### src/rtl/sr_latch_seq_ctrl.sv
// sr_latch_seq_ctrl: arbitrated pulse sequencer for an active-low NAND SR latch with feedback checking
module sr_latch_seq_ctrl #(
  parameter int PULSE_W = 2,
  parameter int GAP_W   = 3
) (
  input  logic clk,
  input  logic rst,
  input  logic set_req,
  input  logic clr_req,
  input  logic force_pre,
  input  logic force_clr,
  input  logic err_clr,
  input  logic q_fb,
  input  logic qb_fb,
  output logic s_n,
  output logic r_n,
  output logic pre_n,
  output logic clr_n,
  output logic set_ack,
  output logic clr_ack,
  output logic force_ack,
  output logic busy,
  output logic q_exp,
  output logic err
);
  localparam int MX = PULSE_W > GAP_W ? PULSE_W : GAP_W;
  localparam int CW = $clog2(MX + 1);
  typedef enum logic [1:0] {IDLE, PULSE, GAP} state_t;
  typedef enum logic [1:0] {OP_SET, OP_CLR, OP_PRE, OP_FCL} op_t;
  state_t state_q, state_d;
  op_t op_q, op_d, lo_op;
  logic [CW-1:0] cnt_q, cnt_d;
  logic rr_q, rr_d;
  logic s_n_q, s_n_d, r_n_q, r_n_d, pre_n_q, pre_n_d, clr_n_q, clr_n_d;
  logic set_ack_q, set_ack_d, clr_ack_q, clr_ack_d, force_ack_q, force_ack_d;
  logic busy_q, busy_d, q_exp_q, q_exp_d, err_q, err_d;
  logic q_s1_q, q_s2_q, qb_s1_q, qb_s2_q;
  logic lo, mism;
  always_comb begin
    state_d     = state_q;
    op_d        = op_q;
    cnt_d       = cnt_q;
    rr_d        = rr_q;
    q_exp_d     = q_exp_q;
    lo          = 1'b0;
    lo_op       = op_q;
    set_ack_d   = 1'b0;
    clr_ack_d   = 1'b0;
    force_ack_d = 1'b0;
    mism        = 1'b0;
    case (state_q)
      IDLE: if (force_pre || force_clr || set_req || clr_req) begin
        // rr_q high means set was served last, so a tie goes to clr
        op_d    = force_pre ? OP_PRE : force_clr ? OP_FCL :
                  (set_req && !(clr_req && rr_q)) ? OP_SET : OP_CLR;
        state_d = PULSE;
        cnt_d   = CW'(PULSE_W);
        lo      = 1'b1;
        lo_op   = op_d;
      end
      PULSE: if (cnt_q == CW'(1)) begin
        state_d = GAP;
        cnt_d   = CW'(GAP_W);
        q_exp_d = (op_q == OP_SET) || (op_q == OP_PRE);
      end else begin
        cnt_d = cnt_q - 1'b1;
        lo    = 1'b1;
      end
      GAP: begin
        cnt_d = cnt_q - 1'b1;
        // decided one cycle early so ack and err are visible in the last gap cycle
        if (cnt_q == CW'(2)) begin
          set_ack_d   = op_q == OP_SET;
          clr_ack_d   = op_q == OP_CLR;
          force_ack_d = (op_q == OP_PRE) || (op_q == OP_FCL);
          mism        = (q_s2_q != q_exp_q) || (qb_s2_q == q_exp_q);
        end
        if (cnt_q == CW'(1)) begin
          state_d = IDLE;
          rr_d    = (op_q == OP_SET || op_q == OP_CLR) ? (op_q == OP_SET) : rr_q;
        end
      end
      default: state_d = IDLE;
    endcase
    s_n_d   = !(lo && lo_op == OP_SET);
    r_n_d   = !(lo && lo_op == OP_CLR);
    pre_n_d = !(lo && lo_op == OP_PRE);
    clr_n_d = !(lo && lo_op == OP_FCL);
    busy_d  = state_d != IDLE;
    err_d   = mism || (err_q && !err_clr);
  end
  always_ff @(posedge clk or posedge rst) begin
    if (rst) begin
      state_q     <= IDLE;
      op_q        <= OP_SET;
      cnt_q       <= '0;
      rr_q        <= 1'b0;
      s_n_q       <= 1'b1;
      r_n_q       <= 1'b1;
      pre_n_q     <= 1'b1;
      clr_n_q     <= 1'b1;
      set_ack_q   <= 1'b0;
      clr_ack_q   <= 1'b0;
      force_ack_q <= 1'b0;
      busy_q      <= 1'b0;
      q_exp_q     <= 1'b0;
      err_q       <= 1'b0;
      q_s1_q      <= 1'b0;
      q_s2_q      <= 1'b0;
      qb_s1_q     <= 1'b0;
      qb_s2_q     <= 1'b0;
    end else begin
      state_q     <= state_d;
      op_q        <= op_d;
      cnt_q       <= cnt_d;
      rr_q        <= rr_d;
      s_n_q       <= s_n_d;
      r_n_q       <= r_n_d;
      pre_n_q     <= pre_n_d;
      clr_n_q     <= clr_n_d;
      set_ack_q   <= set_ack_d;
      clr_ack_q   <= clr_ack_d;
      force_ack_q <= force_ack_d;
      busy_q      <= busy_d;
      q_exp_q     <= q_exp_d;
      err_q       <= err_d;
      q_s1_q      <= q_fb;
      q_s2_q      <= q_s1_q;
      qb_s1_q     <= qb_fb;
      qb_s2_q     <= qb_s1_q;
    end
  end
  assign s_n       = s_n_q;
  assign r_n       = r_n_q;
  assign pre_n     = pre_n_q;
  assign clr_n     = clr_n_q;
  assign set_ack   = set_ack_q;
  assign clr_ack   = clr_ack_q;
  assign force_ack = force_ack_q;
  assign busy      = busy_q;
  assign q_exp     = q_exp_q;
  assign err       = err_q;
endmodule
### config.mk
export PLATFORM = ihp-sg13g2
export DESIGN_NAME = sr_latch_seq_ctrl
export DESIGN_NICKNAME = d
export VERILOG_FILES = /design/src/rtl/sr_latch_seq_ctrl.sv
export SDC_FILE = /design/constraint.sdc
export NUM_CORES = 1
export LEC_CHECK = 0
export BUFFER_PORTS_ARGS = -buffer_cell sg13g2_buf_2
export CORE_AREA = 18 18 81 84
export CTS_CLUSTER_DIAMETER = 150
export DETAILED_ROUTE_END_ITERATION = 6
export DIE_AREA = 0 0 99 102
export PLACE_DENSITY_LB_ADDON = 0.08
export SLEW_MARGIN = 20
export SYNTH_ARGS = -nofsm -noshare
export SYNTH_HDL_FRONTEND = slang
export SYNTH_SLANG_ARGS = --single-unit
### constraint.sdc
create_clock -name clk -period 0.8 [get_ports clk]
set_input_delay 0.04 -clock clk [delete_from_list [all_inputs] [get_ports clk]]
set_output_delay 0.04 -clock clk [all_outputs]
set_load 0.02 [all_outputs]
==> out/metrics.csv, run 1 <==
metric;value;unit
max-slew violation count;0;
clock insertion delay at the later pin of the skew report;0.20;ns
DRT antenna net count;0;
total chip power;0.003408;W
hold_sp;err_clr;
CTS tree;done;
critical-path maximum fanout;7;
routability cong.;0.5013;
htree depth;2;
Final nets;133;
crit path time final;0.8231;ns
n_taps;0;
max-fanout violation count;0;
post-synthesis sequential area ratio;66.32;%
grt ovf;0;
TNS Setup;-0.08712;ns
Clk pin slew, worst setup/hold paths;0.07;ns
Worst Skew;0.009404;ns
worst hold path type;input pin to flop;
Site Rows;17;
Total GRT Usage;4.026;%
LEAKAGE;135.6;nW
max cap viols;0;
number of global-route vias before repair;678;
DP HPWL;1921;µm
total CTS buffers;5;
n_diodes;0;
arrival time of the worst setup path;0.90;ns
initial antenna violation count;0;
syn_nets;91;
hold_ws;0.03342;ns
Startpoint Class;flop;
status;finished with violations;
routed vias;664;
WP data required;0.87;ns
Worst Setup Slack, final;-0.02312;ns
period utilization;102.9;%
proportion of layout cells with a drive suffix above 1;27.20;%
input/output buffers;18;
Worst-Margin Slew;0.2139;ns
clock root cell;buf_2;
routed wl Metal4;4;µm
WL/cell;20.42;µm
Initial Utilization;38.69;%
crit end category;flop;
Peak VDD IR;0.007683;V
Setup CP Type;flop to flop;
Post-Route WL;2553;µm
synthesized flop and latch total;21;
violated checks;negative setup slack;
Clock Tree Buf Depth;2;
Die Span X;99;µm
final hold vios;0;
Synth Area per Inst;18.92;µm²
Metal3 WL;1081;µm
die height;102;µm
setup violators final;7;
Metal2 WL;1468;µm
Area Overhead vs Synth;24.91;%
Mapped Area;0.001551;mm²
Die Area;0.01010;mm²
pre-CTS WS;-0.01976;ns
global-route wire length before repair;4248;µm
Slew HR;91.47;%
core area;0.004010;mm²
Ys Warns;1;
Setup crit start;state_q[1];
reg-to-reg startpoint;state_q[1];
Distinct cells, synth;18;
cell area power density;1759;mW/mm²
First DRT Iteration DRCs;40;
number of remaining DRC errors;0;
1st-pass router iterations;2;
vias per std cell;5.312;
RSZ-0062 raised after global routing;true;
largest net degree at the start of global routing;9;
I/O pin cnt;19;
CTS sink cnt;21;
Post-Syn Instances;82;
Max Clock Freq;1215;MHz
## per-stage QoR
step / std cells / util, % / instance area [µm²]
after detailed placement: 107 / 44.03 / 1765
after floorplan: 82 / - / 1551
after global routing: 125 / 48.33 / 1938
final: 125 / 48.33 / 1938
after global placement: 107 / 44.03 / 1765
after CTS: 123 / 47.78 / 1916
## path summary, 6_finish.rpt
path / to / slack (ns) / cells past startpoint
setup / recovery: pre_n / -0.02 / 4
hold / removal: err / 0.03 / 3
setup reg to reg: pre_n / -0.02 / 4
hold reg to reg: q_s2_q / 0.20 / 0
max in group asynchronous: q_exp / 0.45 / 3
min in group asynchronous: qb_s1_q / 0.07 / 2
## per-layer routing
layer | up-vias | track usage (%) | part of all wire [%]
Metal1 | 368 | - | -
Metal2 | 294 | 10.48 | 58
Metal3 | 2 | 6.057 | 42
Metal4 | 0 | 0 | 0.16
Metal5 | - | 0 | 0
## area by class of cell
cell class / instances / area [µm²]
fill: 253 / 2072
sequential: 21 / 1032
multi-input combinational: 53 / 491.7
timing repair buffer: 35 / 306.6
clock buffer: 5 / 45.36
inverter: 8 / 45.36
clock inverter: 3 / 16.33
## registers in the layout (all words and copies together), names as in the netlist
register and cells:
busy 1, clr_ack 1, clr_n 1, cnt_q 2, err 1, force_ack 1
op_q 2, pre_n 1, q_exp 1, q_s1_q 1, q_s2_q 1, qb_s1_q 1
qb_s2_q 1, r_n 1, rr_q 1, s_n 1, set_ack 1, state_q 2
## cells by family (layout without fill, tap and decap cells)
family / after synthesis / after routing / synth area share, %
AND/OR/NAND/NOR: 35 / 35 / 19.42
buffers and inverters: 8 / 51 / 2.924
AO/OA/AOI/OAI: 18 / 18 / 11.34
flip-flops: 21 / 21 / 66.32
## critical path, cell delays in order, from the launching register on
cell	delay, ns
dfrbpq_2	0.21
or2_1	0.15
a21oi_2	0.14
a22oi_1	0.13
nor2_1	0.08
## cells in the final DEF, fill, tap and decap left out, types with 2 or more instances in the layout
master,count
or2_2,3
nor3_1,2
or2_1,2
nor2b_1,3
inv_1,10
a21oi_1,3
a22oi_1,2
dfrbpq_2,2
nand2b_1,6
dfrbpq_1,19
o21ai_1,11
buf_1,14
dlygate4sd3_1,2
buf_2,24
nor2_1,11
nand2_1,3
## power by group
part	internal [W]	switching [W]	total, W
sequential	0.00187	0.000148	0.00202
clock	0.000136	0.000224	0.000360
combinational	0.000482	0.000545	0.00103
## cells in the mapped netlist
cell type	count	share of area (%)
dfrbpq_1	21	66
nor2_1	11	5.1
o21ai_1	11	6.4
inv_1	7	2.5
nand2b_1	7	4.1
a21oi_1	3	1.8
nand2_1	3	1.4
nor2b_1	3	1.8
nor3_1	3	1.8
or2_2	3	2.1
a22oi_1	2	1.4
or2_1	2	1.2
a21o_1	1	0.82
a21oi_2	1	0.94
and2_1	1	0.58
inv_2	1	0.47
nand3_1	1	0.58
nand3b_1	1	0.82
## repair_timing
item | 4_1_cts | 5_1_grt
hold buffers | 2 | 0
endpoints found under the setup margin | 6 | 13
resized for setup | 4 | 2
setup buffers | 6 | 4
endpoints found under the hold margin | 2 | 0
pin swaps | 3 | 1
(Power assumes the default switching activity.)
==> run 2: changes to the inputs <==
--- a/config.mk
+++ b/config.mk
@@ -6,6 +6,8 @@
 export NUM_CORES = 1
 export LEC_CHECK = 0
 export BUFFER_PORTS_ARGS = -buffer_cell sg13g2_buf_2
+export CELL_PAD_IN_SITES_DETAIL_PLACEMENT = 1
+export CELL_PAD_IN_SITES_GLOBAL_PLACEMENT = 1
 export CORE_AREA = 18 18 81 84
 export CTS_CLUSTER_DIAMETER = 150
 export DETAILED_ROUTE_END_ITERATION = 6
==> constraint.sdc (replaced) <==
create_clock -name clk -period 0.9 [get_ports clk]
set_input_delay 0.045 -clock clk [delete_from_list [all_inputs] [get_ports clk]]
set_output_delay 0.045 -clock clk [all_outputs]
set_load 0.02 [all_outputs]
==> out/metrics.csv, run 2 (synthesized netlist as in run 1, its figures left out) <==
metric;value;unit
number of global-route vias before repair;677;
Worst-Margin Slew;0.1626;ns
max-fanout violation count;0;
Site Rows;17;
global-route wire length before repair;4471;µm
Peak VDD IR;0.007602;V
most frequent cells in the layout;buf_2, dfrbpq_1, nor2_1, o21ai_1, inv_1;
Max Clock Freq;1162;MHz
n_taps;0;
1st-pass router iterations;4;
First DRT Iteration DRCs;38;
cell area power density;1597;mW/mm²
htree depth;2;
Post-DP Area;0.001745;mm²
max-slew violation count;0;
commonest non-fill, non-tap cell in the layout;buf_2;
I/O pin cnt;19;
period utilization;95.59;%
CTS sink cnt;21;
grt ovf;0;
reg-to-reg slack, setup;0.04;ns
Finished Cell Area;0.001882;mm²
setup violators final;0;
Startpoint Class;flop;
final hold vios;0;
TNS Setup;0;ns
die height;102;µm
area of the multi-input gates;491.7;µm²
Setup CP Type;flop to flop;
arrival time of the worst setup path;0.93;ns
pre-CTS WS;0.05599;ns
Worst Skew;0.007450;ns
WP data required;0.97;ns
initial antenna violation count;0;
fin cells;117;
Top delay family on crit path;flip-flops;
largest registers;cnt_q x2, op_q x2, state_q x2;
Metal2 WL;1627;µm
n_diodes;0;
proportion of layout cells with a drive suffix above 1;30.77;%
largest net degree at the start of global routing;9;
DP HPWL;2138;µm
crit end category;flop;
core area;0.004010;mm²
RSZ-0062 raised after global routing;true;
LEAKAGE;132.2;nW
clock root cell;buf_2;
number of remaining DRC errors;0;
routability cong.;0.4962;
Metal3 WL;1064;µm
Post-Route WL;2758;µm
Die Span X;99;µm
worst hold path type;input pin to flop;
input/output buffers;18;
dpl cells;104;
clock insertion delay at the later pin of the skew report;0.19;ns
Filler Cell Count;281;
Worst path slowest cell;dfrbpq_2;
Initial Utilization;38.69;%
WL/cell;23.57;µm
Register Area;0.001032;mm²
critical-path maximum fanout;7;
Final nets;125;
WP buf/inv;1;
Clock Tree Buf Depth;2;
status;finished, final reports clean;
max cap viols;0;
routed vias;657;
Worst Setup Slack, final;0.03967;ns
DRT antenna net count;0;
CP max stage delay;0.21;ns
vias per std cell;5.615;
Total GRT Usage;4.245;%
Die Area;0.01010;mm²
total CTS buffers;5;
hold_ws;0.04792;ns
Clk pin slew, worst setup/hold paths;0.07;ns
CP Cell Sequence;or2_1, a21oi_2, buf_2, nand2_2, o21ai_1;
Area Overhead vs Synth;21.29;%
CTS tree;done;
routed wl Metal4;67;µm
Slew HR;93.52;%
crit path time final;0.8603;ns
==> run 2: routing by layer <==
layer | vias up | part of all wire, % | global-route usage, %
Metal5 | - | 0 | 0
Metal4 | 0 | 2.4 | 0
Metal3 | 14 | 39 | 5.871
Metal2 | 292 | 59 | 11.71
Metal1 | 351 | - | -
==> run 2: per-stage QoR <==
step	power (W)	util [%]
4_1_cts	0.002949	45.88
2_1_floorplan	0.002338	-
3_5_place_dp	0.002627	43.53
5_1_grt	0.003200	46.92
6_report	0.003006	46.92
3_3_place_gp	0.002601	43.53
==> run 2: report_power, final <==
group          internal, W  total [W]  switching [W]
Clock             0.000121   0.000317       0.000196
Combinational     0.000392   0.000873       0.000481
Sequential         0.00167    0.00182       0.000150
Total              0.00218    0.00301       0.000827
==> run 2: path summary, 6_finish.rpt <==
check	from	endpoint	cells past startpoint
min in group asynchronous	rst	cnt_q[1]	2
max in group asynchronous	rst	clr_ack	3
worst min-delay path	err_clr	err	3
worst max-delay path	state_q[0]	op_q[0]	5
worst max register to register	state_q[0]	op_q[0]	5
worst min register to register	q_s1_q	q_s2_q	0
==> run 2: worst register-to-register path: cells and delay by family (launching register included) <==
family / cells / stage delay, ns
buffers and inverters: 1 / 0.13
DFF: 1 / 0.21
and+or+nand+nor: 2 / 0.20
AOI/OAI and AO/OA: 2 / 0.19
==> run 2: final cells by class <==
type,instances,share of cell area [%]
clock buffer,5,2.411
multi-input combinational,53,26.13
clock inverter,3,0.8679
timing repair buffer,27,13.31
sequential,21,54.87
inverter,8,2.411
==> run 2: repair_timing <==
| action | CTS | global route |
|---|---|---|
| setup buffers | 0 | 3 |
| hold buffers | 2 | 0 |
| resized for setup | 0 | 6 |
| endpoints found under the setup margin | 0 | 10 |
| hold endpoints to repair | 2 | 0 |
==> run 3: changes to the inputs <==
--- a/config.mk
+++ b/config.mk
@@ -6,8 +6,6 @@
 export NUM_CORES = 1
 export LEC_CHECK = 0
 export BUFFER_PORTS_ARGS = -buffer_cell sg13g2_buf_2
-export CELL_PAD_IN_SITES_DETAIL_PLACEMENT = 1
-export CELL_PAD_IN_SITES_GLOBAL_PLACEMENT = 1
 export CORE_AREA = 18 18 81 84
 export CTS_CLUSTER_DIAMETER = 150
 export DETAILED_ROUTE_END_ITERATION = 6
==> out/metrics.csv, run 3 (synthesized netlist as in run 1, its figures left out) <==
metric;value;unit
worst hold path type;input pin to flop;
number of global-route vias before repair;631;
DRT antenna net count;0;
crit end category;flop;
hold_sp;err_clr;
dpl cells;102;
fin cells;113;
Area Overhead vs Synth;19.18;%
grt ovf;0;
Worst path slowest cell;dfrbpq_1;
Worst Skew;0.008979;ns
clock root cell;buf_2;
setup violators final;0;
Max Clock Freq;1194;MHz
die height;102;µm
clock insertion delay at the later pin of the skew report;0.19;ns
DP HPWL;1797;µm
Peak VDD IR;0.01418;V
First DRT Iteration DRCs;42;
largest net degree at the start of global routing;9;
CTS tree;done;
Die Span X;99;µm
n_taps;0;
Slew HR;92.90;%
total CTS buffers;5;
initial antenna violation count;0;
Die Area;0.01010;mm²
routability cong.;0.4972;
CP max stage delay;0.21;ns
commonest non-fill, non-tap cell in the layout;buf_2;
Reg power frac;61.8;%
CTS sink cnt;21;
Worst Setup Slack, final;0.06281;ns
WL/cell;21.33;µm
Initial Utilization;38.69;%
max-fanout violation count;0;
Post-Route WL;2410;µm
Total GRT Usage;3.682;%
Worst-Margin Slew;0.1781;ns
most frequent cells in the layout;buf_2, dfrbpq_1, o21ai_1;
arrival time of the worst setup path;0.91;ns
1st-pass router iterations;4;
reg-to-reg startpoint;state_q[0];
max-slew violation count;0;
Clk pin slew, worst setup/hold paths;0.07;ns
largest registers;cnt_q x2, op_q x2, state_q x2;
Clock Tree Buf Depth;2;
number of remaining DRC errors;0;
critical-path maximum fanout;7;
routed vias;622;
WP data required;0.97;ns
internal power;0.002128;W
final hold vios;0;
max cap viols;0;
input/output buffers;18;
LEAKAGE;144.2;nW
cell area power density;1569;mW/mm²
global-route wire length before repair;3844;µm
Clk network pwr share;11.0;%
total chip power;0.002901;W
Filler Cell Count;235;
Site Rows;17;
status;finished, final reports clean;
proportion of layout cells with a drive suffix above 1;28.32;%
Startpoint Class;flop;
Comb power frac;27.2;%
core area;0.004010;mm²
CP Cell Sequence;or2_1, a21oi_2, a22oi_1, nor2_1;
RSZ-0062 raised after global routing;true;
n_diodes;0;
switch share;26.65;%
Setup CP Type;flop to flop;
TNS Setup;0;ns
switching power;0.0007732;W
Setup crit start;state_q[0];
Final nets;121;
hold_ws;0.06326;ns
period utilization;93.02;%
pre-CTS WS;0.07277;ns
vias per std cell;5.504;
I/O pin cnt;19;
crit path time final;0.8372;ns
htree depth;2;
==> run 3: layer usage <==
layer   track usage, %  routed length, µm  up-vias
Metal3           5.537               1042        8
Metal5               0                  0        -
Metal2           9.591               1326      271
Metal4               0                 40        0
Metal1               -                  -      343
==> run 3: path summary, 6_finish.rpt <==
check	end	slack, ns	cells after the start
worst min-delay path	err	0.06	3
min in group asynchronous	rr_q	0.19	2
worst max-delay path	clr_n	0.06	4
worst min register to register	qb_s2_q	0.20	0
max in group asynchronous	q_exp	0.50	3
worst max register to register	clr_n	0.06	4
==> run 3: critical path, delay by kind of cell (launching register included) <==
family | cells | cell delay, ns
compound gates | 2 | 0.28
flops | 1 | 0.21
simple gates | 2 | 0.23
==> run 3: area by class of cell <==
class                           count  area (µm²)  share of cell area (%)
Sequential cell                    21        1029                   55.64
Multi-Input combinational cell     53       486.3                   26.30
Timing Repair Buffer               23       226.8                   12.27
Clock buffer                        5       45.36                   2.453
Inverter                            8       45.36                   2.453
Clock inverter                      3       16.33                  0.8832
==> run 3: through the flow <==
stage	area, µm²	utilization, %
6_report	1849	46.11
5_1_grt	1849	46.11
4_1_cts	1833	45.70
3_5_place_dp	1738	43.35
3_3_place_gp	1738	43.35
2_1_floorplan	1551	-
==> run 3: power groups by stage <==
stage	logic, W	registers [W]	clock network, W
4_1_cts	0.000774	0.00180	0.000332
2_1_floorplan	0.000531	0.00181	0
6_report	0.000789	0.00179	0.000318
3_5_place_dp	0.000767	0.00182	0
3_3_place_gp	0.000764	0.00182	0
5_1_grt	0.000886	0.00182	0.000366
==> run 3: repair_timing <==
action | 4_1_cts | 5_1_grt
endpoints found under the hold margin | 2 | 0
hold buffers | 2 | 0
endpoints found under the setup margin | 0 | 5
setup buffers | 0 | 1
resized for setup | 0 | 2
